File: src/rtl/des_sbox_pkg.sv
// des_sbox_pkg
// Shared definitions for the programmable DES S-box tables: the eight
// standard DES S-boxes as constants, a lookup helper returning the default
// entry of any table, the restore sequencer state encoding and the widths
// of the row and S-box id fields on the programming bus.
// No ports (package).

package des_sbox_pkg;

    localparam int ROW_BITS  = 2;
    localparam int ID_W      = 3;
    localparam int DES_IN_W  = 6;
    localparam int DES_OUT_W = 4;

    typedef enum logic {
        ST_IDLE    = 1'b0,
        ST_RESTORE = 1'b1
    } restore_state_t;

    // Each table is 64 nibbles, row-major (row 0 col 0 first), with the
    // first entry in the most significant nibble so the hex reads like the
    // printed DES tables.
    localparam logic [255:0] DES_SBOX [0:7] = '{
        256'hE4D12FB83A6C5907_0F74E2D1A6CB9538_41E8D62BFC973A50_FC8249175B3EA06D,
        256'hF18E6B34972DC05A_3D47F28EC01A69B5_0E7BA4D158C6932F_D8A13F42B67C05E9,
        256'hA09E63F51DC7B428_D70934A6285ECBF1_D6498F30B12C5AE7_1AD069874FE3B52C,
        256'h7DE3069A1285BC4F_D8B56F03472C1AE9_A690CB7DF13E5284_3F06A1D8945BC72E,
        256'h2C417AB6853FD0E9_EB2C47D150FA3986_421BAD78F9C5630E_B8C71E2D6F09A453,
        256'hC1AF92680D34E75B_AF427C9561DE0B38_9EF528C3704A1DB6_432C95FABE17608D,
        256'h4B2EF08D3C975A61_D0B7491AE35C2F86_14BDC37EAF680592_6BD814A7950FE23C,
        256'hD2846FB1A93E50C7_1FD8A374C56B0E92_7B419CE206ADF358_21E74A8DFC90356B
    };

    // Default entry of DES table 'id' (0 = S1) at the given row/column.
    function automatic logic [DES_OUT_W-1:0] sbox_default(
        input logic [ID_W-1:0]     id,
        input logic [ROW_BITS-1:0] row,
        input logic [3:0]          col
    );
        int unsigned pos;
        pos = (32'd63 - 32'({row, col})) * 32'd4;
        return DES_SBOX[id][pos +: 4];
    endfunction

endpackage

File: src/rtl/sbox_restore_fsm.sv
// sbox_restore_fsm
// Sequencer that walks every table entry once, one per cycle, so the parent
// can rewrite it with its default value without needing a reset.
// Ports:
//   clk, rst_n    clock, asynchronous active-low reset
//   restore_req   start request (ignored while a restore is running)
//   busy          high for the whole restore
//   restore_done  high during the cycle that writes the last entry
//   restore_we    entry at restore_ptr is rewritten at the next edge
//   restore_ptr   entry being restored this cycle

module sbox_restore_fsm #(
    parameter int PTR_W = 6
) (
    input  logic             clk,
    input  logic             rst_n,
    input  logic             restore_req,
    output logic             busy,
    output logic             restore_done,
    output logic             restore_we,
    output logic [PTR_W-1:0] restore_ptr
);
    import des_sbox_pkg::*;

    localparam logic [PTR_W-1:0] LAST_PTR = '1;

    restore_state_t   state_q, state_d;
    logic [PTR_W-1:0] ptr_q, ptr_d;

    // State and pointer registers; a reset aborts any restore in progress
    // and leaves the sequencer idle at entry 0.
    always_ff @(posedge clk or negedge rst_n) begin
        if (!rst_n) begin
            state_q <= ST_IDLE;
            ptr_q   <= '0;
        end else begin
            state_q <= state_d;
            ptr_q   <= ptr_d;
        end
    end

    // Next-state logic. While restoring, every cycle writes one entry; the
    // cycle that writes the last entry also flags completion and heads back
    // to idle, so a full pass takes exactly one cycle per entry.
    always_comb begin
        state_d      = state_q;
        ptr_d        = ptr_q;
        busy         = 1'b0;
        restore_done = 1'b0;
        restore_we   = 1'b0;
        case (state_q)
            ST_IDLE: begin
                if (restore_req) begin
                    state_d = ST_RESTORE;
                    ptr_d   = '0;
                end
            end
            ST_RESTORE: begin
                busy       = 1'b1;
                restore_we = 1'b1;
                if (ptr_q == LAST_PTR) begin
                    restore_done = 1'b1;
                    state_d      = ST_IDLE;
                    ptr_d        = '0;
                end else begin
                    ptr_d = ptr_q + PTR_W'(1);
                end
            end
            default: state_d = ST_IDLE;
        endcase
    end

    assign restore_ptr = ptr_q;

endmodule

File: src/rtl/sbox_prog_table.sv
// sbox_prog_table
// Run-time programmable DES S-box. Holds 4 rows x 2^(IN_W-2) columns of
// OUT_W-bit entries, reset to DES table SBOX_ID+1 for the 6-in/4-out
// geometry (all zero otherwise).
// Ports:
//   clk, rst_n                      clock, asynchronous active-low reset
//   i_valid/i_ready/i_data          lookup request (row = outer bits)
//   o_valid/o_data                  lookup result (registered if LOOKUP_REG)
//   wr_valid/wr_ready/wr_sel/wr_row/wr_col/wr_data
//                                   shared programming bus write port
//   rd_req/rd_sel/rd_row/rd_col     read-back request
//   rd_valid/rd_data                read-back result, one cycle later
//   restore_req/busy/restore_done   restore-defaults sequencer control

module sbox_prog_table #(
    parameter int SBOX_ID    = 0,
    parameter int IN_W       = 6,
    parameter int OUT_W      = 4,
    parameter int LOOKUP_REG = 1
) (
    input  logic              clk,
    input  logic              rst_n,
    input  logic              i_valid,
    output logic              i_ready,
    input  logic [IN_W-1:0]   i_data,
    output logic              o_valid,
    output logic [OUT_W-1:0]  o_data,
    input  logic              wr_valid,
    output logic              wr_ready,
    input  logic [2:0]        wr_sel,
    input  logic [1:0]        wr_row,
    input  logic [IN_W-3:0]   wr_col,
    input  logic [OUT_W-1:0]  wr_data,
    input  logic              rd_req,
    input  logic [2:0]        rd_sel,
    input  logic [1:0]        rd_row,
    input  logic [IN_W-3:0]   rd_col,
    output logic              rd_valid,
    output logic [OUT_W-1:0]  rd_data,
    input  logic              restore_req,
    output logic              busy,
    output logic              restore_done
);
    import des_sbox_pkg::*;

    localparam int              DEPTH    = 1 << IN_W;
    localparam bit              DES_GEOM = (IN_W == DES_IN_W) && (OUT_W == DES_OUT_W);
    localparam logic [ID_W-1:0] MY_ID    = ID_W'(SBOX_ID);

    // Default value of a table entry addressed as {row, col}.
    function automatic logic [OUT_W-1:0] default_entry(input int unsigned idx);
        logic [OUT_W-1:0] v;
        v = '0;
        if (DES_GEOM) begin
            v = OUT_W'(sbox_default(MY_ID, 2'(idx >> 4), 4'(idx)));
        end
        return v;
    endfunction

    logic [OUT_W-1:0] mem [DEPTH];
    logic             restore_we;
    logic [IN_W-1:0]  restore_ptr;
    logic [IN_W-1:0]  lk_addr;
    logic [IN_W-1:0]  wr_addr;
    logic [IN_W-1:0]  rd_addr;
    logic             lookup_fire;
    logic             wr_fire;
    logic             rd_hit;

    sbox_restore_fsm #(
        .PTR_W (IN_W)
    ) u_restore_fsm (
        .clk          (clk),
        .rst_n        (rst_n),
        .restore_req  (restore_req),
        .busy         (busy),
        .restore_done (restore_done),
        .restore_we   (restore_we),
        .restore_ptr  (restore_ptr)
    );

    // The outer input bits pick the row, the inner bits the column; storage
    // is addressed {row, col} so the restore pointer walks rows in order.
    assign lk_addr = {i_data[IN_W-1], i_data[0], i_data[IN_W-2:1]};
    assign wr_addr = {wr_row, wr_col};
    assign rd_addr = {rd_row, rd_col};

    // Writes to other S-boxes on the shared bus are simply ignored; ready
    // is only withheld while restoring so the bus never stalls otherwise.
    assign i_ready     = ~busy;
    assign wr_ready    = ~busy;
    assign lookup_fire = i_valid && i_ready;
    assign wr_fire     = wr_valid && wr_ready && (wr_sel == MY_ID);
    assign rd_hit      = rd_req && (rd_sel == MY_ID);

    // Table storage. Reset reloads the defaults at once (also aborting a
    // restore); the sequencer rewrites one entry per cycle; bus writes land
    // at the edge, so same-cycle lookups and read-backs see the old value.
    always_ff @(posedge clk or negedge rst_n) begin
        if (!rst_n) begin
            for (int i = 0; i < DEPTH; i++) begin
                mem[i] <= default_entry(i);
            end
        end else if (restore_we) begin
            mem[restore_ptr] <= default_entry(32'(restore_ptr));
        end else if (wr_fire) begin
            mem[wr_addr] <= wr_data;
        end
    end

    // Read-back port: valid for one cycle per matching request, data holds
    // between requests. Works during a restore and shows current contents.
    always_ff @(posedge clk or negedge rst_n) begin
        if (!rst_n) begin
            rd_valid <= 1'b0;
            rd_data  <= '0;
        end else begin
            rd_valid <= rd_hit;
            if (rd_hit) begin
                rd_data <= mem[rd_addr];
            end
        end
    end

    generate
        if (LOOKUP_REG != 0) begin : g_lookup_reg
            // Registered lookup: one cycle latency, data holds when idle.
            always_ff @(posedge clk or negedge rst_n) begin
                if (!rst_n) begin
                    o_valid <= 1'b0;
                    o_data  <= '0;
                end else begin
                    o_valid <= lookup_fire;
                    if (lookup_fire) begin
                        o_data <= mem[lk_addr];
                    end
                end
            end
        end else begin : g_lookup_comb
            assign o_valid = lookup_fire;
            assign o_data  = mem[lk_addr];
        end
    endgenerate

endmodule

File: config.mk
export PLATFORM = ihp-sg13g2
export DESIGN_NAME = sbox_prog_table
export DESIGN_NICKNAME = d
export VERILOG_FILES = /design/src/rtl/des_sbox_pkg.sv /design/src/rtl/sbox_restore_fsm.sv /design/src/rtl/sbox_prog_table.sv
export SDC_FILE = /design/constraint.sdc
export NUM_CORES = 1
export LEC_CHECK = 0
export BUFFER_PORTS_ARGS = -buffer_cell sg13g2_buf_2
export CELL_PAD_IN_SITES_DETAIL_PLACEMENT = 0
export CELL_PAD_IN_SITES_GLOBAL_PLACEMENT = 2
export CORE_UTILIZATION = 35
export DETAILED_ROUTE_END_ITERATION = 8
export HOLD_SLACK_MARGIN = 0.15
export PLACE_DENSITY = 0.75
export SLEW_MARGIN = 15
export SYNTH_ARGS = -nofsm -noshare
export SYNTH_HDL_FRONTEND = slang
export SYNTH_HIERARCHICAL = 1
export SYNTH_SLANG_ARGS = --single-unit
export TNS_END_PERCENT = 10
File: constraint.sdc
create_clock -name clk -period 2.4 [get_ports clk]
set_input_delay 0.36 -clock clk [delete_from_list [all_inputs] [get_ports clk]]
set_output_delay 0.36 -clock clk [all_outputs]
set_load 0.005 [all_outputs]
File: ihp-sg13g2_excerpts/config.mk
# Some lines of ihp-sg13g2/config.mk
# A value set with ?= is a default, which the design's own settings replace.
export DONT_USE_CELLS += \
sg13g2_lgcp_1 \
sg13g2_sighold \
sg13g2_slgcp_1 \
sg13g2_dfrbp_2
export CORE_MARGIN ?= 17.5
export PLACE_DENSITY ?= 0.65
export MIN_ROUTING_LAYER    ?= Metal2
export MAX_ROUTING_LAYER    ?= Metal5
File: ihp-sg13g2_excerpts/tech.lef
# Some lines of ihp-sg13g2/lef/sg13g2_tech.lef
LAYER Metal2
  TYPE ROUTING ;
  DIRECTION VERTICAL ;
  PITCH 0.48 ;
  WIDTH 0.20 ;
END Metal2
LAYER Metal3
  TYPE ROUTING ;
  DIRECTION HORIZONTAL ;
  PITCH 0.42 ;
  WIDTH 0.20 ;
END Metal3
LAYER Metal4
  TYPE ROUTING ;
  DIRECTION VERTICAL ;
  PITCH 0.48 ;
  WIDTH 0.20 ;
END Metal4
LAYER Metal5
  TYPE ROUTING ;
  DIRECTION HORIZONTAL ;
  PITCH 0.42 ;
  WIDTH 0.20 ;
END Metal5
# Some lines of ihp-sg13g2/lef/sg13g2_stdcell.lef
SITE CoreSite
  CLASS CORE ;
  SIZE 0.48 BY 3.78 ;
END CoreSite
File: ihp-sg13g2_excerpts/setRC.tcl
# Some lines of ihp-sg13g2/setRC.tcl
# kohm/um and pF/um, for estimates until the routed wires are extracted.
set_layer_rc -layer Metal2 -resistance 2.53519E-03 -capacitance 1.69121E-04
set_layer_rc -layer Metal3 -resistance 1.54329E-03 -capacitance 1.82832E-04
set_layer_rc -layer Metal4 -resistance 6.31424E-04 -capacitance 1.66454E-04
set_layer_rc -layer Metal5 -resistance 6.84051E-04 -capacitance 8.57431E-05
set_wire_rc -signal -resistance 2.07259E-03 -capacitance 1.73072E-04
set_wire_rc -clock -resistance 2.48603E-03 -capacitance 1.44812E-04
File: ihp-sg13g2_excerpts/cells.lib
/* An excerpt, not the whole library; the values are those that the flow read. It holds, for a
   selection of cell families, the type with the most total area after synthesis of run 1. Some
   cells of the worst setup path after layout of run 1 are included. Some of that path's arcs have
   their delay table, with only the index points near the path's slews and loads. Of an arc's
   conditions, only those that set its delay on the path are kept. Other cells, attributes and
   tables are omitted. */
/* ihp-sg13g2/lib/sg13g2_stdcell_typ_1p20V_25C.lib */
library (sg13g2_stdcell_typ_1p20V_25C) {
  delay_model : table_lookup;
  capacitive_load_unit (1,pf);
  leakage_power_unit : "1pW";
  time_unit : "1ns";
  voltage_unit : "1V";
  nom_temperature : 25;
  nom_voltage : 1.2;
  operating_conditions (sg13g2_stdcell_typ_1p20V_25C) {
    process : 1;
    temperature : 25;
    voltage : 1.2;
  }
  lu_table_template (TIMING_DELAY_7x7ds1) {
    variable_1 : input_net_transition;
    variable_2 : total_output_net_capacitance;
  }
  cell (sg13g2_and2_1) {
    area : 9.072;
    pin (X) {
      direction : "output";
      function : "(A*B)";
      timing () {
        related_pin : "A";
        timing_sense : positive_unate;
        timing_type : combinational;
        cell_rise (TIMING_DELAY_7x7ds1) {
          index_1 ("0.174, 0.3294");
          index_2 ("0.001, 0.0234");
          values ( \
            "0.119611, 0.190195", \
            "0.149466, 0.222967" \
          );
        }
      }
    }
    pin (A) {
      direction : "input";
      capacitance : 0.00254256;
      rise_capacitance : 0.00254437;
      fall_capacitance : 0.00254074;
    }
    pin (B) {
      direction : "input";
      capacitance : 0.00253612;
      rise_capacitance : 0.0025895;
      fall_capacitance : 0.00248274;
    }
  }
  cell (sg13g2_buf_1) {
    area : 7.2576;
    pin (X) {
      direction : "output";
      function : "A";
      timing () {
        related_pin : "A";
        timing_sense : positive_unate;
        timing_type : combinational;
        cell_rise (TIMING_DELAY_7x7ds1) {
          index_1 ("0.0186, 0.0966, 0.174, 0.3294, 0.6408, 1.263");
          index_2 ("0.039, 0.0648, 0.108, 0.18");
          values ( \
            "0.158891, 0.230819, 0.350969, 0.551218", \
            "0.192875, 0.26469, 0.385024, 0.585176", \
            "0.214343, 0.286279, 0.406452, 0.606907", \
            "0.246186, 0.317797, 0.437829, 0.63809", \
            "0.292117, 0.363637, 0.483223, 0.683356", \
            "0.358203, 0.429152, 0.5489, 0.747993" \
          );
        }
      }
    }
    pin (A) {
      direction : "input";
      capacitance : 0.00226339;
      rise_capacitance : 0.00229273;
      fall_capacitance : 0.00223405;
    }
  }
  cell (sg13g2_dfrbpq_1) {
    area : 48.9888;
    cell_leakage_power : 510.516;
    pin (Q) {
      direction : "output";
      function : "IQ";
      timing () {
        related_pin : "CLK";
        timing_sense : non_unate;
        timing_type : rising_edge;
        cell_rise (TIMING_DELAY_7x7ds1) {
          index_1 ("0.0186, 0.0966, 0.174");
          index_2 ("0.001, 0.0234, 0.039");
          values ( \
            "0.156312, 0.221556, 0.264872", \
            "0.193883, 0.259702, 0.303134", \
            "0.219552, 0.28525, 0.328671" \
          );
        }
      }
    }
    pin (CLK) {
      direction : "input";
      capacitance : 0.00276968;
      rise_capacitance : 0.00296935;
      fall_capacitance : 0.00253673;
    }
    pin (D) {
      direction : "input";
      capacitance : 0.00141962;
      rise_capacitance : 0.00140953;
      fall_capacitance : 0.00142972;
    }
    pin (RESET_B) {
      direction : "input";
      capacitance : 0.00508666;
      rise_capacitance : 0.00509659;
      fall_capacitance : 0.00507838;
    }
    ff (IQ,IQN) {
      clear : "RESET_B'";
      clocked_on : "CLK";
      next_state : "D";
    }
  }
  cell (sg13g2_mux4_1) {
    area : 38.1024;
    cell_leakage_power : 464.975;
    pin (X) {
      direction : "output";
      function : "(A0*(!S0*!S1))+(A1*(S0*!S1))+(A2*(!S0*S1))+(A3*(S0*S1))";
    }
    pin (A0) {
      direction : "input";
      capacitance : 0.0027824;
      rise_capacitance : 0.00282588;
      fall_capacitance : 0.00273892;
    }
    pin (A1) {
      direction : "input";
      capacitance : 0.00275974;
      rise_capacitance : 0.00280055;
      fall_capacitance : 0.00271894;
    }
    pin (A2) {
      direction : "input";
      capacitance : 0.00278105;
      rise_capacitance : 0.0028228;
      fall_capacitance : 0.0027393;
    }
    pin (A3) {
      direction : "input";
      capacitance : 0.00284281;
      rise_capacitance : 0.00288339;
      fall_capacitance : 0.00280222;
    }
    pin (S0) {
      direction : "input";
      capacitance : 0.00824878;
      rise_capacitance : 0.00983066;
      fall_capacitance : 0.0066669;
    }
    pin (S1) {
      direction : "input";
      capacitance : 0.00501805;
      rise_capacitance : 0.0050733;
      fall_capacitance : 0.0049628;
    }
  }
  cell (sg13g2_nand2_2) {
    area : 10.8864;
    pin (Y) {
      direction : "output";
      function : "!(A*B)";
      timing () {
        related_pin : "A";
        timing_sense : negative_unate;
        timing_type : combinational;
        cell_fall (TIMING_DELAY_7x7ds1) {
          index_1 ("0.174, 0.3294, 0.6408");
          index_2 ("0.001, 0.0468, 0.078");
          values ( \
            "0.0604594, 0.205843, 0.277278", \
            "0.0763355, 0.262417, 0.345925", \
            "0.099341, 0.346731, 0.452737" \
          );
        }
      }
    }
    pin (A) {
      direction : "input";
      capacitance : 0.00559162;
      rise_capacitance : 0.00568422;
      fall_capacitance : 0.00549903;
    }
    pin (B) {
      direction : "input";
      capacitance : 0.00571313;
      rise_capacitance : 0.00595231;
      fall_capacitance : 0.00547395;
    }
  }
  cell (sg13g2_nand3b_1) {
    area : 12.7008;
    pin (Y) {
      direction : "output";
      function : "!(!A_N*B*C)";
      timing () {
        related_pin : "A_N";
        timing_sense : positive_unate;
        timing_type : combinational;
        cell_rise (TIMING_DELAY_7x7ds1) {
          index_1 ("0.0966, 0.174, 0.3294");
          index_2 ("0.001, 0.0234, 0.039");
          values ( \
            "0.088347, 0.153572, 0.19705", \
            "0.109583, 0.17525, 0.218786", \
            "0.139806, 0.207043, 0.25019" \
          );
        }
      }
    }
    pin (A_N) {
      direction : "input";
      capacitance : 0.00222256;
      rise_capacitance : 0.00225252;
      fall_capacitance : 0.00219259;
    }
    pin (B) {
      direction : "input";
      capacitance : 0.00297309;
      rise_capacitance : 0.00307879;
      fall_capacitance : 0.00286738;
    }
    pin (C) {
      direction : "input";
      capacitance : 0.00298984;
      rise_capacitance : 0.00311115;
      fall_capacitance : 0.00286853;
    }
  }
  cell (sg13g2_nor2_1) {
    area : 7.2576;
    pin (Y) {
      direction : "output";
      function : "!(A+B)";
      timing () {
        related_pin : "A";
        timing_sense : negative_unate;
        timing_type : combinational;
        cell_rise (TIMING_DELAY_7x7ds1) {
          index_1 ("0.0186, 0.0966");
          index_2 ("0.0648, 0.108");
          values ( \
            "0.410879, 0.65908", \
            "0.442904, 0.691418" \
          );
        }
      }
    }
    pin (A) {
      direction : "input";
      capacitance : 0.00304068;
      rise_capacitance : 0.00301218;
      fall_capacitance : 0.00306918;
    }
    pin (B) {
      direction : "input";
      capacitance : 0.00291906;
      rise_capacitance : 0.00299277;
      fall_capacitance : 0.00284534;
    }
  }
  cell (sg13g2_o21ai_1) {
    area : 9.072;
    cell_leakage_power : 126.64;
    pin (Y) {
      direction : "output";
      function : "!((A1+A2)*B1)";
      timing () {
        related_pin : "B1";
        timing_sense : negative_unate;
        timing_type : combinational;
        when : "(!A1 * A2)";
        cell_fall (TIMING_DELAY_7x7ds1) {
          index_1 ("0.0186, 0.0966, 0.174");
          index_2 ("0.001, 0.0234");
          values ( \
            "0.0305325, 0.125421", \
            "0.0513187, 0.164905", \
            "0.0623565, 0.198658" \
          );
        }
      }
    }
    pin (A1) {
      direction : "input";
      capacitance : 0.00337155;
      rise_capacitance : 0.00346418;
      fall_capacitance : 0.00327892;
    }
    pin (A2) {
      direction : "input";
      capacitance : 0.0033406;
      rise_capacitance : 0.00352754;
      fall_capacitance : 0.00315366;
    }
    pin (B1) {
      direction : "input";
      capacitance : 0.00320963;
      rise_capacitance : 0.00329962;
      fall_capacitance : 0.00311964;
    }
  }
}
### After elaboration in Yosys (flattened, before gate mapping)

Cells that the tools add are included.

| storage, ports and cells | value |
|---|---|
| logic and storage cells | 119 |
| bits in registers | 273 |
| output and inout bits | 14 |

| operators by class | value |
|---|---|
| equal/unequal tests | 2 |
| $add $sub $neg | 2 |
| shift operators | 1 |
| $lt $le $gt $ge | 6 |
| mux-type cells | 23 |
| reductions and logical operators | 9 |
| bitwise logic cells | 6 |

Operators by type and width:

| kind | number |
|---|---|
| 256-bit bitwise mux | 2 |
| 256-bit two-way mux | 2 |
| 256-bit by 33-bit indexed part select with 4-bit output (first input constant) | 1 |
| 4-bit binary-select mux with 6-bit select | 2 |
| 4-bit demux with 6-bit select | 2 |
| 7-bit >= comparator (second input constant) | 4 |
| 6-bit NOT with 7-bit output | 4 |
| 4-bit two-way mux | 6 |
| 7-bit by 1-bit less-than comparator with 1-bit output (second input constant) | 2 |
| 6-bit two-way mux | 2 |
| 6-bit one-hot mux with 2 select lines | 1 |
| 6-bit by 6-bit subtractor with 7-bit output (first input constant) | 1 |
| 6-bit by 1-bit adder with 6-bit output (second input constant) | 1 |
| 6-bit equality test (second input constant) | 1 |
| 1-bit logical AND | 6 |
| 3-bit logical NOT | 2 |
| 1-bit two-way mux | 5 |
| 2-bit != test (second input constant) | 1 |
| 1-bit NOT | 2 |
| 1-bit one-hot mux with 2 select lines | 1 |
| 2-bit nonzero test | 1 |

### Logic depth before layout (Yosys ltp)

Gate-level depths: netlist of run 1.

| depth | value |
|---|---|
| depth after elaboration | 8 |
| depth in mapped cells | 11 |
| mapped depth without buffers | 7 |

### Hierarchy

The synthesis of run 1 kept the hierarchy.

Modules (own cells, without submodules):

| module | instances | cells each | area an instance (µm²) |
|---|---|---|---|
| sbox_prog_table | 1 | 1765 | 30434.8 |
| sbox_restore_fsm | 1 | 37 | 658.6 |

### Worst setup path after synthesis of run 1

No wires, ideal clock.

| timing | value |
|---|---|
| path kind | input-to-reg |
| start | input port i_data[3] |
| end | register o_data[2] |
| path slack | 906 ps |
| arrival time | 1372 ps |
| cell stages on the path | 9 |
| setup time | 122 ps |
| required time | 2278 ps |
| buffers on the path | 3 |
| path through | buf_8 -> inv_1 -> buf_4 -> buf_8 -> mux4_1 -> mux4_1 -> nand3_1 -> and4_1 -> o21ai_1 |

| between the ends | value |
|---|---|
| word-level cells in the longest chain between the ends | 4 |

RTL lines:

| what | line | text |
|---|---|---|
| start, declared | sbox_prog_table.sv:25 | `input logic [IN_W-1:0] i_data,` |
| 6-bit NOT with 7-bit output (implied by the code) | sbox_prog_table.sv:135 | `o_data <= mem[lk_addr];` |
| 4-bit binary-select mux with 6-bit select | sbox_prog_table.sv:135 |  |
| 4-bit two-way mux (implied by the code) (2 in a row) | sbox_prog_table.sv:135 |  |
| end signal, assigned | sbox_prog_table.sv:135 |  |
| end, declared | sbox_prog_table.sv:27 | `output logic [OUT_W-1:0] o_data,` |

Every way passes these cells. The select of a mux whose other input is x is not followed.
A chain may end at the register's enable or synchronous reset.

### Worst setup path in the final report of run 1

| timing | value |
|---|---|
| start | register u_restore_fsm.state_q |
| end | register mem[100] (netlist name) |

| between the ends | value |
|---|---|
| word-level cells in the longest chain between the ends | 5 |
| elaborated cells between the ends (all ways) | 6 |
| classes of those cells | 2 x mux; 1 x bitwise; 3 x reduce/logical |

RTL lines:

| what | line | text |
|---|---|---|
| start, declared | sbox_restore_fsm.sv:27 | `restore_state_t state_q, state_d;` |
| start signal, assigned | sbox_restore_fsm.sv:37 | `state_q <= state_d;` |
| 1-bit two-way mux * | sbox_restore_fsm.sv:51 | `case (state_q)` |
| 1-bit NOT | sbox_prog_table.sv:91 | `assign wr_ready = ~busy;` |
| 1-bit logical AND (2 in a row) | sbox_prog_table.sv:93 | `assign wr_fire = wr_valid && wr_ready && (wr_sel == MY_ID);` |
| 2-bit nonzero test (no line) | n/a |  |
| end signal, assigned by index | sbox_prog_table.sv:102 | `mem[i] <= default_entry(i);` |
| end signal, assigned by index | sbox_prog_table.sv:105 | `mem[restore_ptr] <= default_entry(32'(restore_ptr));` |
| end signal, assigned by index | sbox_prog_table.sv:107 | `mem[wr_addr] <= wr_data;` |
| end, declared | sbox_prog_table.sv:60 | `logic [OUT_W-1:0] mem [DEPTH];` |

Mark *: on every way between the ends. The rest lies on a longest branch, timed or not.

### Use of the excerpt's cells after synthesis of run 1

Instances and area:

| library cell | number | total area (µm²) |
|---|---|---|
| dfrbpq_1 | 273 | 13373.9 |
| mux4_1 | 129 | 4915.2 |
| o21ai_1 | 179 | 1623.9 |
| nor2_1 | 142 | 1030.6 |
| buf_1 | 79 | 573.4 |
| and2_1 | 29 | 263.1 |
| nand3b_1 | 11 | 139.7 |
| nand2_2 | 1 | 10.9 |
| types not in the excerpt (30) | 959 | 9162.8 |
| total | 1802 | 31093.4 |

### Cell delays on the worst setup path of the routed design of run 1

Extracted parasitics: loads include the wires, and delays are computed at the effective capacitance, not at the whole load.

| start of the path | value |
|---|---|
| path kind | reg-to-reg |
| launch clock arrival | 0.2734 ns |

Arc by arc:

| library cell | arc | transitions | wire delay to the input (ns) | slew at the input (ns) | fanout | load (pF) | cell delay (ns) | output arrival (ns) |
|---|---|---|---|---|---|---|---|---|
| dfrbpq_1 | CLK->Q | rise->rise | 0.0000 | 0.0246 | 4 | 0.0190 | 0.2116 | 0.4850 |
| buf_1 | A->X | rise->rise | 0.0002 | 0.0847 | 8 | 0.0491 | 0.2152 | 0.7004 |
| nand2_2 | A->Y | rise->fall | 0.0001 | 0.2046 | 4 | 0.0158 | 0.1131 | 0.8136 |
| nor2_1 | A->Y | fall->rise | 0.0000 | 0.0854 | 6 | 0.0711 | 0.4722 | 1.2858 |
| buf_1 | A->X | rise->rise | 0.0010 | 0.5881 | 8 | 0.0743 | 0.3794 | 1.6662 |
| and2_1 | A->X | rise->rise | 0.0060 | 0.3062 | 4 | 0.0220 | 0.2132 | 1.8854 |
| nand3b_1 | A_N->Y | rise->rise | 0.0002 | 0.1029 | 1 | 0.0043 | 0.0997 | 1.9853 |
| o21ai_1 | B1->Y | rise->fall | 0.0000 | 0.0502 | 1 | 0.0045 | 0.0549 | 2.0402 |

| end of the path | value |
|---|---|
| arrival time | 2.0402 ns |
| required time | 2.5441 ns |
| path slack | 0.5038 ns |

==> results of run 1 <==
-- synthesized netlist by cell type (all sizes together) (4+ instances only) --
cell type    n
dfrbpq     273
buf        221
nand2      204
o21ai      179
inv        177
nor2       153
mux4       129
nand3       87
a221oi      66
a22oi       46
mux2        36
nor3        35
a21oi       33
and2        29
nand2b      24
a21o        19
or2         18
nor2b       16
nand4       15
nor4        13
nand3b      11
and4         6
or4          5
or3          4
-- final cells by class --
type                    instances  area [um^2]  area share (%)
inverters                     177          967            2.90
flip-flops and latches        273        13400            40.2
clock buffers                  50         2270            6.81
repair buffers                269         2190            6.57
multi-input cells            1131        14500            43.5
clock inverters                 1         5.44          0.0163
-- stage by stage --
step / instances / utilization (%) / cell area (um^2)
after floorplan: 1802 / - / 31100
after global placement: 1850 / 35.4 / 31000
after detailed placement: 1850 / 35.4 / 31000
after CTS: 1901 / 37.9 / 33300
after global routing: 1901 / 37.9 / 33300
final: 1901 / 37.9 / 33300
-- per-layer routing --
| layer | track usage, % | routed length (um) |
|---|---|---|
| Metal2 | 23.9 | 41800 |
| Metal4 | 0.523 | 4480 |
| Metal3 | 18.5 | 44300 |
| Metal5 | 0 | 250 |
-- registers in the layout, indices dropped and copies added (netlist names) --
name,cells
mem,256
o_data,4
o_valid,1
rd_data,4
rd_valid,1
u_restore_fsm/restore_ptr,6
u_restore_fsm/state_q,1
-- worst max-delay path: stages (launching register included) --
cell and delay (ns):
dfrbpq_1 0.21, buf_1 0.22, nand2_2 0.11, nor2_1 0.47, buf_1 0.38, and2_1 0.21
nand3b_1 0.10, o21ai_1 0.05
-- report_power, final --
group          internal (W)  switching, W
registers           0.00681      0.000321
clock network       0.00303       0.00150
logic              0.000847       0.00140
-- how the worst max path moves through the flow --
stage	endpoint	cells after the start	start
detailed placement	mem[5]	7	wr_sel[2]
global route	mem[201]	7	u_restore_fsm/state_q
global placement	o_data[2]	8	i_data[1]
CTS	mem[37]	7	u_restore_fsm/state_q
finish	mem[100]	7	u_restore_fsm/state_q
floorplan	o_data[2]	9	i_data[3]
-- logic make-up after synthesis --
kind of cell,Yosys count
buffers and inverters,398
AO/OA/AOI/OAI,343
multiplexers,165
XOR/XNOR,1
flip-flops,273
AND/OR/NAND/NOR,622
==> impl.org, run 1 <==
** Run status
- The run finished with clean final reports.

** Global routing
- Initial antenna violation count :: 0
- Pin count of the biggest net entering global routing :: 9
- Congestion Overflow GR :: 0
- Global-route wire length before repair :: 128,000 um
- Vias in the first global route :: 14,700
- Global-route usage over all layers :: 10.6%

** Clock network
- Clock sink count :: 273
- Gates resized during post-CTS repair numbered 0.
- Clk buf depth :: 3
- Clock Tree Root :: buf_16
- Clock-pin slew was measured on the worst setup and hold paths at 0.03 ns.
- Clock insertion delay at the later pin of the skew report :: 0.28 ns
- TritonCTS clock tree :: built
- CTS Buf Count :: between 40 and 50
- The clock tree synthesis step divided the H-tree into 3 levels.
- After clock tree synthesis, the flow added hold-fix buffers numbering 0.
- # Post-CTS Setup Buffers :: 0

** Route
- Number of DRC markers in iteration 0 :: between 1,000 and 1,500
- Detailed-route wire length :: slightly above 90,000 um
- Number of design rule violations left after detail routing :: 0
- Detail-routed net length per standard cell :: 47.8 um
- Antenna viol nets, final :: 0
- DR vias/cell :: about 7.6
- Total iterations of the first detailed-routing run :: 5
- For this block, the via count after detailed routing is 14,500.

** Worst setup path
- The worst setup path is captured at a register.
- Required time at the endpoint of the critical path :: 2.54 ns
- Worst R2R Path Depth :: 7
- Worst path arrival time :: 2.04 ns
- The endpoint identified for the worst register-to-register timing path is mem[100].
- Startpoint-to-endpoint class of the critical path :: register to register
- Nature of the critical path startpoint :: register
- Largest fanout on the critical path :: 8
- Register-to-Register Setup Slack :: 0.50 ns
- Worst flop-to-flop path startpoint :: u_restore_fsm/state_q

** STA
- Max-slew violation count :: 0
- RSZ-0062 raised after global routing :: false
- Setup violation total in the final timing report :: 0
- Post-route worst setup slack :: 0.504 ns
- Hold violation count in the final report :: 0
- Setup skew after layout :: around 0.0076 ns
- Worst hold slack :: 0.282 ns
- Based on the critical path, the design can be clocked at up to 527 MHz.
- Max-fanout violation count :: 0
- In this run the tightest slew margin relative to its limit is 72.7%.
- The worst path uses around four fifths of the clock period.
- At the pin with the least slew margin, the transition time is 0.684 ns.
- For the finished layout, the period the worst path requires is about 1.9 ns.
- Sum of negative setup slack :: 0 ns

** Final layout
- The final layout contains 1,930 nets.
- Fraction of layout cells with a size suffix above 1 :: around 8.5%
- Fill cell count :: 5,438
- Number of antenna cells inserted :: 0
- Commonest cells after routing, fill and taps aside :: dfrbpq_1, nand2_1, buf_1
- Synthesis-to-finish area growth :: 7.07%
- Most common cell after layout, fill and taps aside :: dfrbpq_1

** Yosys
- Sequential fraction of the synthesis area :: 43.0%
- Synthesis handed over a netlist of 1,802 instances.
- Average footprint of a synthesized cell :: roughly 17 um^2
- The synthesized netlist devotes around 17% of its cell area to simple gates.
- Flip-flop and latch count after synthesis :: 273
- Top post-synthesis cells by area :: dfrbpq_1, mux4_1, o21ai_1, nand2_1, nor2_1
- Count of distinct cell types in the synthesized netlist :: 38
- For this run, the leading register cell type out of synthesis is dfrbpq_1.
- When the netlist entered floorplanning its net count stood at 1,836.
- Fraction of the mapped netlist area in compound gates :: 11.6%
- Area share of the largest cell type after synthesis :: 43.0%
- Summing the areas of all xor and xnor instances in the mapped netlist gives 0.0467% of the synthesized area.
- Summing every instance area after synthesis gives 31,100 um^2.
- Multiplexer fraction of the synthesized cell area :: 17.9%
- After synthesis, the largest family of logic cells by area is multiplexers.
- Warning count from the yosys run :: 4
- Summed over all instances, the cell type with the most area after synthesis is dfrbpq_1.

** Die
- For this configuration, the core starts out at a cell density of 35.4%.
- 48 I/O pins were placed.
- The die is 333 um wide.
- The die covers roughly 110,000 um^2.
- Number of cell rows :: 78
- During tapcell insertion the tool placed 0 well taps.
- The die is 333 um tall.
- In this run the standard cell core region covers 87,700 um^2.

** Power
- Leakage power summed over all cells :: 3590 nW
- The completed layout was analyzed and its total power is about 0.014 W.
- Across the VDD grid, the largest voltage drop is 11,300 uV.
- Power per Cell Area :: approximately 420 nW/um^2

** Placement
- Input/output buffers :: 47
- Prior to clock tree synthesis, the placed netlist has a worst setup slack of 0.402 ns.
- Routability-driven placement finished with a final weighted congestion of 0.595.
- After legalization and detailed placement, the total HPWL measured between 70,000 and 80,000 um.

** Worst hold path
- The worst hold path passes through 2 cells.
- Endpoint, Worst Hold :: mem[1]
- Hold Path Origin :: mem[1]
- Path class of the lowest-slack min-delay path :: register to register

** Flow run
- Number of max-capacitance violations reported :: 0
Note: power is estimated with default switching activity, not from simulation.
==> run 2: changes to the inputs <==
Clock period 2.4 ns to 1.75 ns, I/O delays scaled along.
==> run 2 against run 1 <==
Cell area rose by 2.3%; via count up 1.2%; power grew 38%; routed wire length rose by 0.33%; sequential share of layout area is 0.90 points lower; die area unchanged.
==> impl.org, run 2 (synthesis gave the netlist of run 1 again) <==
** Final layout
- Fraction of layout cells with a size suffix above 1 :: 10.2%
- The register with the most flip-flops in the final layout is mem.
- The multi-input combinational cells in the finished layout cover a total of ~14,000 um^2.
- Synthesis-to-finish area growth :: 9.53%
- In the final design database the tool counted 2,004 nets.
- The repair_antennas step left the layout with diodes totalling 0.
- FF/Latch Area :: 13,400 um^2
- Most common cell after layout, fill and taps aside :: dfrbpq_1
- Final Util :: 38.8%
- Fill cell count :: about 5,400
- The register with the most flip-flops in the layout has ~260 of them.
- The top cell types in the final layout, fill and taps aside, are dfrbpq_1, buf_1, nand2_1.

** Global routing
- The global routing stage identified its most utilized layer as Metal2.
- The first global-routing pass estimated 128,000 um of wire.
- Congestion Overflow GR :: 0
- Routing usage on Metal2 :: 23.6%
- Initial antenna violation count :: 0
- Metal3 usage :: 18.5%
- Global-route usage over all layers :: roughly a tenth
- Global routing used 0.447% of the available Metal4 tracks.
- Vias in the first global route :: approximately 15,000
- Entering global routing, the biggest net connects 9 pins.

** Worst setup path
- Traced cell by cell, the critical path runs through nand2_2 > nor3_1 > buf_1 > nand2_1 > nand3_1 > o21ai_1.
- The critical path in this run is classified as register to register.
- Along the worst path, the maximum fanout reaches 8.
- The slowest stage of the critical path belongs to the cell nor3_1.
- Top cell family by delay on the critical path :: simple AND/OR/NAND/NOR gates
- STA classifies the critical path endpoint as a register.
- Required time at the endpoint of the critical path :: between 1.5 and 2 ns
- Together, buffers and inverters on the worst path number 1.
- Nature of the critical path startpoint :: register
- The largest single stage delay on the critical path is 0.46 ns.
- For the worst setup path, the data arrival time is 1.79 ns.

** Placement
- At the end of routability-driven placement, the weighted congestion stood at 0.613.
- Input/output buffers :: 47
- Half-perimeter wire length of the detailed placement result :: 73,100 um

** STA
- The max-fanout violation count came to 0.
- The total count of max-transition violations in the final report came to 0.
- For the pin with the worst max-slew slack, the measured transition is 0.562 ns.
- Setup violations remaining at the end of the flow were counted as 0.
- Static timing analysis puts the maximum clock frequency at 604 MHz.
- Worst slew margin relative to its limit :: between 70 and 80%
- Hold violation count in the final report :: 0
- Setup skew after layout :: approximately 0.010 ns
- After layout, the worst path uses 94.6% of the clock period.
- For the finished layout, the period the worst path requires is 1.65 ns.
- RSZ-0062 raised after global routing :: false
- Sum of negative setup slack :: 0 ns

** Clock network
- Buffers inserted to repair hold after CTS numbered 0.
- The H-tree generated during clock tree synthesis spans 3 levels.
- Clk buf depth :: 3
- # Post-CTS Setup Buffers :: 0
- Clock sink count :: 273
- The later pin in the worst-skew pair is clocked with a latency of 0.28 ns.
- Clock tree synthesis inserted a total of 44 buffers.
- The cell sitting at the root of the clock tree is a buf_16.
- TritonCTS built the clock tree.
- After clock tree synthesis, the clock-pin slew on the worst setup and hold paths is 0.02 ns.

** Die
- The floorplan step set the die width to approximately 330 um.
- I/O Pins :: 48
- Across the placement rows, the number of tap cells is 0.
- Vertical extent of the die :: 333 um
- The die covers ~110,000 um^2.
- After floorplanning, the core was divided into 78 placement rows.
- The floorplan step defined a core boundary enclosing 87,700 um^2.
- Once the floorplan was initialized, standard cells occupied between 30% and 40% of the core.

** Power
- Summing internal, switching and leakage power gives 0.0192 W.
- Power per Cell Area :: 564 nW/um^2
- Leakage power summed over all cells :: roughly 3500 nW
- IR drop worst, VDD :: 32,100 uV

** Route
- Number of DRC markers in iteration 0 :: between 1,000 and 1,500
- Number of design rule violations left after detail routing :: 0
- In the detailed route, the total length drawn on Metal3 is 44,800 um.
- The first detailed-routing pass ran for 5 iterations.
- Detailed routing inserted a total of 14,700 vias.
- Metal2 wire length :: 42,400 um
- Length of routed Metal4 wiring :: ~4000 um
- Dividing the detail-routed wire length by the instance count gives 46.1 um.
- The detail route stage leaves a number of antenna-violating nets equal to 0.
- DR vias/cell :: 7.45
- Summed over all layers, the routed wires come to 91,100 um.

** Flow run
- Across the run, the number of max-cap violations was 0.

** Run status
- The run finished with clean final reports.

** Worst hold path
- The min-delay analysis places its worst path in the category primary input to register.
-- run 2: layout make-up --
type | instances | area share, %
multi-input cells | 1131 | 42.6
flip-flops and latches | 273 | 39.3
repair buffers | 343 | 8.66
clock buffers | 50 | 6.66
inverters | 177 | 2.84
clock inverters | 1 | 0.0160
-- run 2: power by group --
| group | switching, W | internal [W] |
|---|---|---|
| Combinational | 0.00196 | 0.00126 |
| Clock | 0.00207 | 0.00415 |
| Sequential | 0.000437 | 0.00934 |
-- run 2: layer usage --
metal,vias up,part of all wire (%)
Metal5,-,0.012
Metal1,6997,-
Metal2,7276,47
Metal4,4,4.3
Metal3,438,49
-- run 2: through the flow --
stage / std cells / area [um^2] / setup WS [ns] / hold WS, ns
6_report: 1975 / 34100 / 0.0951 / 0.228
5_1_grt: 1975 / 34100 / 0.00297 / 0.203
4_1_cts: 1975 / 34100 / 0.114 / 0.187
3_5_place_dp: 1924 / 31800 / 0.0182 / 0.276
3_3_place_gp: 1924 / 31800 / 0.0186 / 0.273
2_1_floorplan: 1802 / 31100 / 0.353 / 0.262
-- run 2: tightest hold or removal path, delay by kind of cell --
family / cells / cell delay (ns)
buffers and inverters: 1 / 0.07
and+or+nand+nor: 2 / 0.11
-- run 2: what timing repair did --
action / in CTS / in global routing
resized for setup: 0 / 2
hold endpoints to repair: 0 / 0
endpoints found under the setup margin: 0 / 2
-- run 2: path summary, 6_finish.rpt --
path | startpoint | to | slack (ns) | cells past startpoint
setup / recovery | u_restore_fsm/state_q | mem[245] | 0.1 | 6
hold / removal | restore_req | u_restore_fsm/state_q | 0.23 | 3
setup reg to reg | u_restore_fsm/state_q | mem[245] | 0.1 | 6
hold reg to reg | mem[8] | mem[8] | 0.28 | 2
max in group asynchronous | rst_n | mem[24] | 0.86 | 4
min in group asynchronous | rst_n | mem[235] | 0.26 | 1
==> run 3: changes to the inputs <==
Settings changed: CORE_UTILIZATION 35 to 40, PLACE_DENSITY 0.75 to 0.83.
==> run 3 against run 2 <==
Global-route usage grew 1.1 points; largest cell class unchanged; clock-buffer cell count is the same; hold slack lost 0.00059 ns; cell count shrank 0.81%; critical endpoint is now mem[193]; register-to-register slack gained 0.05 ns; maximum frequency grew 3.2%; combinational power shrank 2%; highest routed layer unchanged; critical path type unchanged; non-clock buffer count shrank 16; cell area shrank 0.37%.
==> impl.org, run 3 (synthesis gave the netlist of run 1 again) <==
** Final layout
- # nets final :: roughly 2,000
- Synthesis-to-finish area growth :: 9.12%
- Leaving out fill and tap cells, the most frequent cell in the layout is dfrbpq_1.
- Fraction of layout cells with a size suffix above 1 :: 9.49%
- FF/Latch Area :: 13,400 um^2
- Total area of multi-input combinational cells :: 14,500 um^2
- Commonest cells after routing, fill and taps aside :: dfrbpq_1, buf_1, nand2_1
- The layout has 4,506 filler cells.
- Number of antenna cells inserted :: 0
- Flip-flop count of the largest register after layout :: between 200 and 300
- Register containing the most flip-flops in the final layout :: mem

** STA
- For the final database, setup skew stands at 0.00810 ns.
- Sum of negative setup slack :: 0 ns
- After layout, the worst path uses 91.7% of the clock period.
- The worst pin sits at a relative slew slack of between 80% and 90%.
- Timing would allow up to 623 MHz.
- The total count of max-transition violations in the final report was 0.
- Slew of the pin with the lowest slew margin :: about 0.47 ns
- In the post-route analysis, the smallest setup slack over all paths is ~0.15 ns.
- Setup violation total in the final timing report :: 0
- RSZ-0062 raised after global routing :: false
- Hold violation count in the final report :: 0
- Min Tclk post-route :: 1.60 ns
- Max-fanout violation count :: 0

** Worst setup path
- In this run the worst path has a maximum fanout of 8.
- Startpoint-to-endpoint class of the critical path :: register to register
- Counting stages on the worst path, the most repeated cell is buf_1.
- Worst R2R Path Depth :: 7
- Register-to-Register Setup Slack :: 0.15 ns
- Cells traversed along the worst timing path :: buf_1 > buf_1 > nor2_2 > nor2_1 > buf_2 > nand2_1 > o21ai_1
- Slowest stage cell on the critical path :: dfrbpq_1
- Worst path arrival time :: about 1.7 ns
- The worst setup path is captured at a register.
- Required time at the endpoint of the critical path :: 1.88 ns
- For this run, the slowest stage of the critical path takes 0.28 ns.
- The worst setup path is launched from a register.
- Critical path startpoint :: u_restore_fsm/state_q
- The worst register-to-register path begins at u_restore_fsm/state_q.

** Clock network
- Counting the buffers created by CTS gives 44.
- # Post-CTS Setup Buffers :: 0
- TritonCTS clock tree :: built
- After clock tree synthesis, the clock-pin slew on the worst setup and hold paths is 0.03 ns.
- H-Tree Depth :: 3
- Clock Tree Root :: buf_16
- Clock insertion delay at the later pin of the skew report :: 0.27 ns
- For this design, the sink count on the clock tree is 273.
- Clk buf depth :: 3
- The number of gates resized after CTS was 0.
- Cts-stage hold buffer count :: 0

** Power
- Leakage power summed over all cells :: 2890 nW
- Power per Cell Area :: 564 nW/um^2
- The worst-case IR drop observed on VDD is 9890 uV.

** Global routing
- Vias in the first global route :: between 10,000 and 15,000
- Initial antenna violation count :: 1
- Global-route usage over all layers :: a little under an eighth
- Entering global routing, the biggest net connects 9 pins.
- The first global-routing pass estimated ~130,000 um of wire.
- Congestion Overflow GR :: 0

** Route
- Total iterations of the first detailed-routing run :: 5
- After detailed routing, the wire length on Metal2 is just over 40,000 um.
- In the routed design, unresolved DRC markers number 0.
- Number of DRC markers in iteration 0 :: roughly 1,400
- Detailed-route wire length :: slightly below 90,000 um
- Summed over all nets, wire length on Metal3 after detailed routing comes to between 40,000 and 50,000 um.
- After detailed routing, the average wire length per cell comes to 45.1 um.
- Across all layers, the routed design uses 14,800 vias.
- DR vias/cell :: 7.58
- Antenna viol nets, final :: 0
- After detailed routing, the Metal4 layer carries 5150 um of wire.

** Worst hold path
- Hold Path Origin :: restore_req
- Number of cells traversed by the worst hold path :: 3
- The path class of the tightest hold or removal check is primary input to register.

** Die
- Width of the chip :: 314 um
- Number of cell rows :: between 70 and 80
- # Taps :: 0
- Effective utilization at floorplan :: roughly two fifths
- The core region is 76,800 um^2.
- During I/O placement, the number of pins put on the boundary was 48.
- The die covers 98,500 um^2.
- The die is 314 um tall.

** Flow run
- Max-cap violations in this run came to 0.

** Placement
- Routability Congestion :: 0.609
- Half-perimeter wire length of the detailed placement result :: 70,600 um
- Input/output buffers :: 47
- Prior to clock tree synthesis, the placed netlist has a worst setup slack of ~0.068 ns.

** Run status
- The flow ran to the end, and the final reports show no timing, DRC or antenna violations.
run 3: cell type report:
| class | count | share of cell area [%] |
|---|---|---|
| clock inverter | 1 | 0.0160 |
| inverter | 177 | 2.85 |
| clock buffer | 50 | 6.68 |
| sequential | 273 | 39.4 |
| timing repair buffer | 327 | 8.33 |
| multi-input combinational | 1131 | 42.7 |
run 3: where the power goes:
part	switching [W]	total (W)	internal, W
clock	0.00205	0.00621	0.00415
sequential	0.000463	0.00981	0.00934
combinational	0.00191	0.00313	0.00122
run 3: path summary, 6_finish.rpt:
path	to
worst max-delay path	mem[193]
worst min-delay path	u_restore_fsm/state_q
worst max register to register	mem[193]
worst min register to register	mem[192]
max in group asynchronous	mem[252]
min in group asynchronous	mem[91]
run 3: through the flow:
step           total power (W)  util [%]  cell area (um^2)  hold slack [ns]  std cells
6_report                0.0191      44.2             33900            0.228       1959
5_1_grt                 0.0196      44.2             33900            0.185       1959
4_1_cts                 0.0191      44.2             33900            0.181       1959
3_5_place_dp            0.0129      41.2             31700            0.276       1908
3_3_place_gp            0.0129      41.2             31700            0.273       1908
2_1_floorplan           0.0116         -             31100            0.262       1802
run 3: routing by layer:
metal	global-route usage (%)	share of wire (%)
Metal5	0.137	0.50
Metal2	26.2	46
Metal3	20.0	48
Metal4	0.597	5.8
run 3: worst max-delay path, delay by kind of cell, from the launching register on:
kind                   cells  cell delay [ns]
AO/OA/AOI/OAI              1             0.13
buffers and inverters      3             0.54
flip-flops                 1             0.28
AND/OR/NAND/NOR            3             0.52
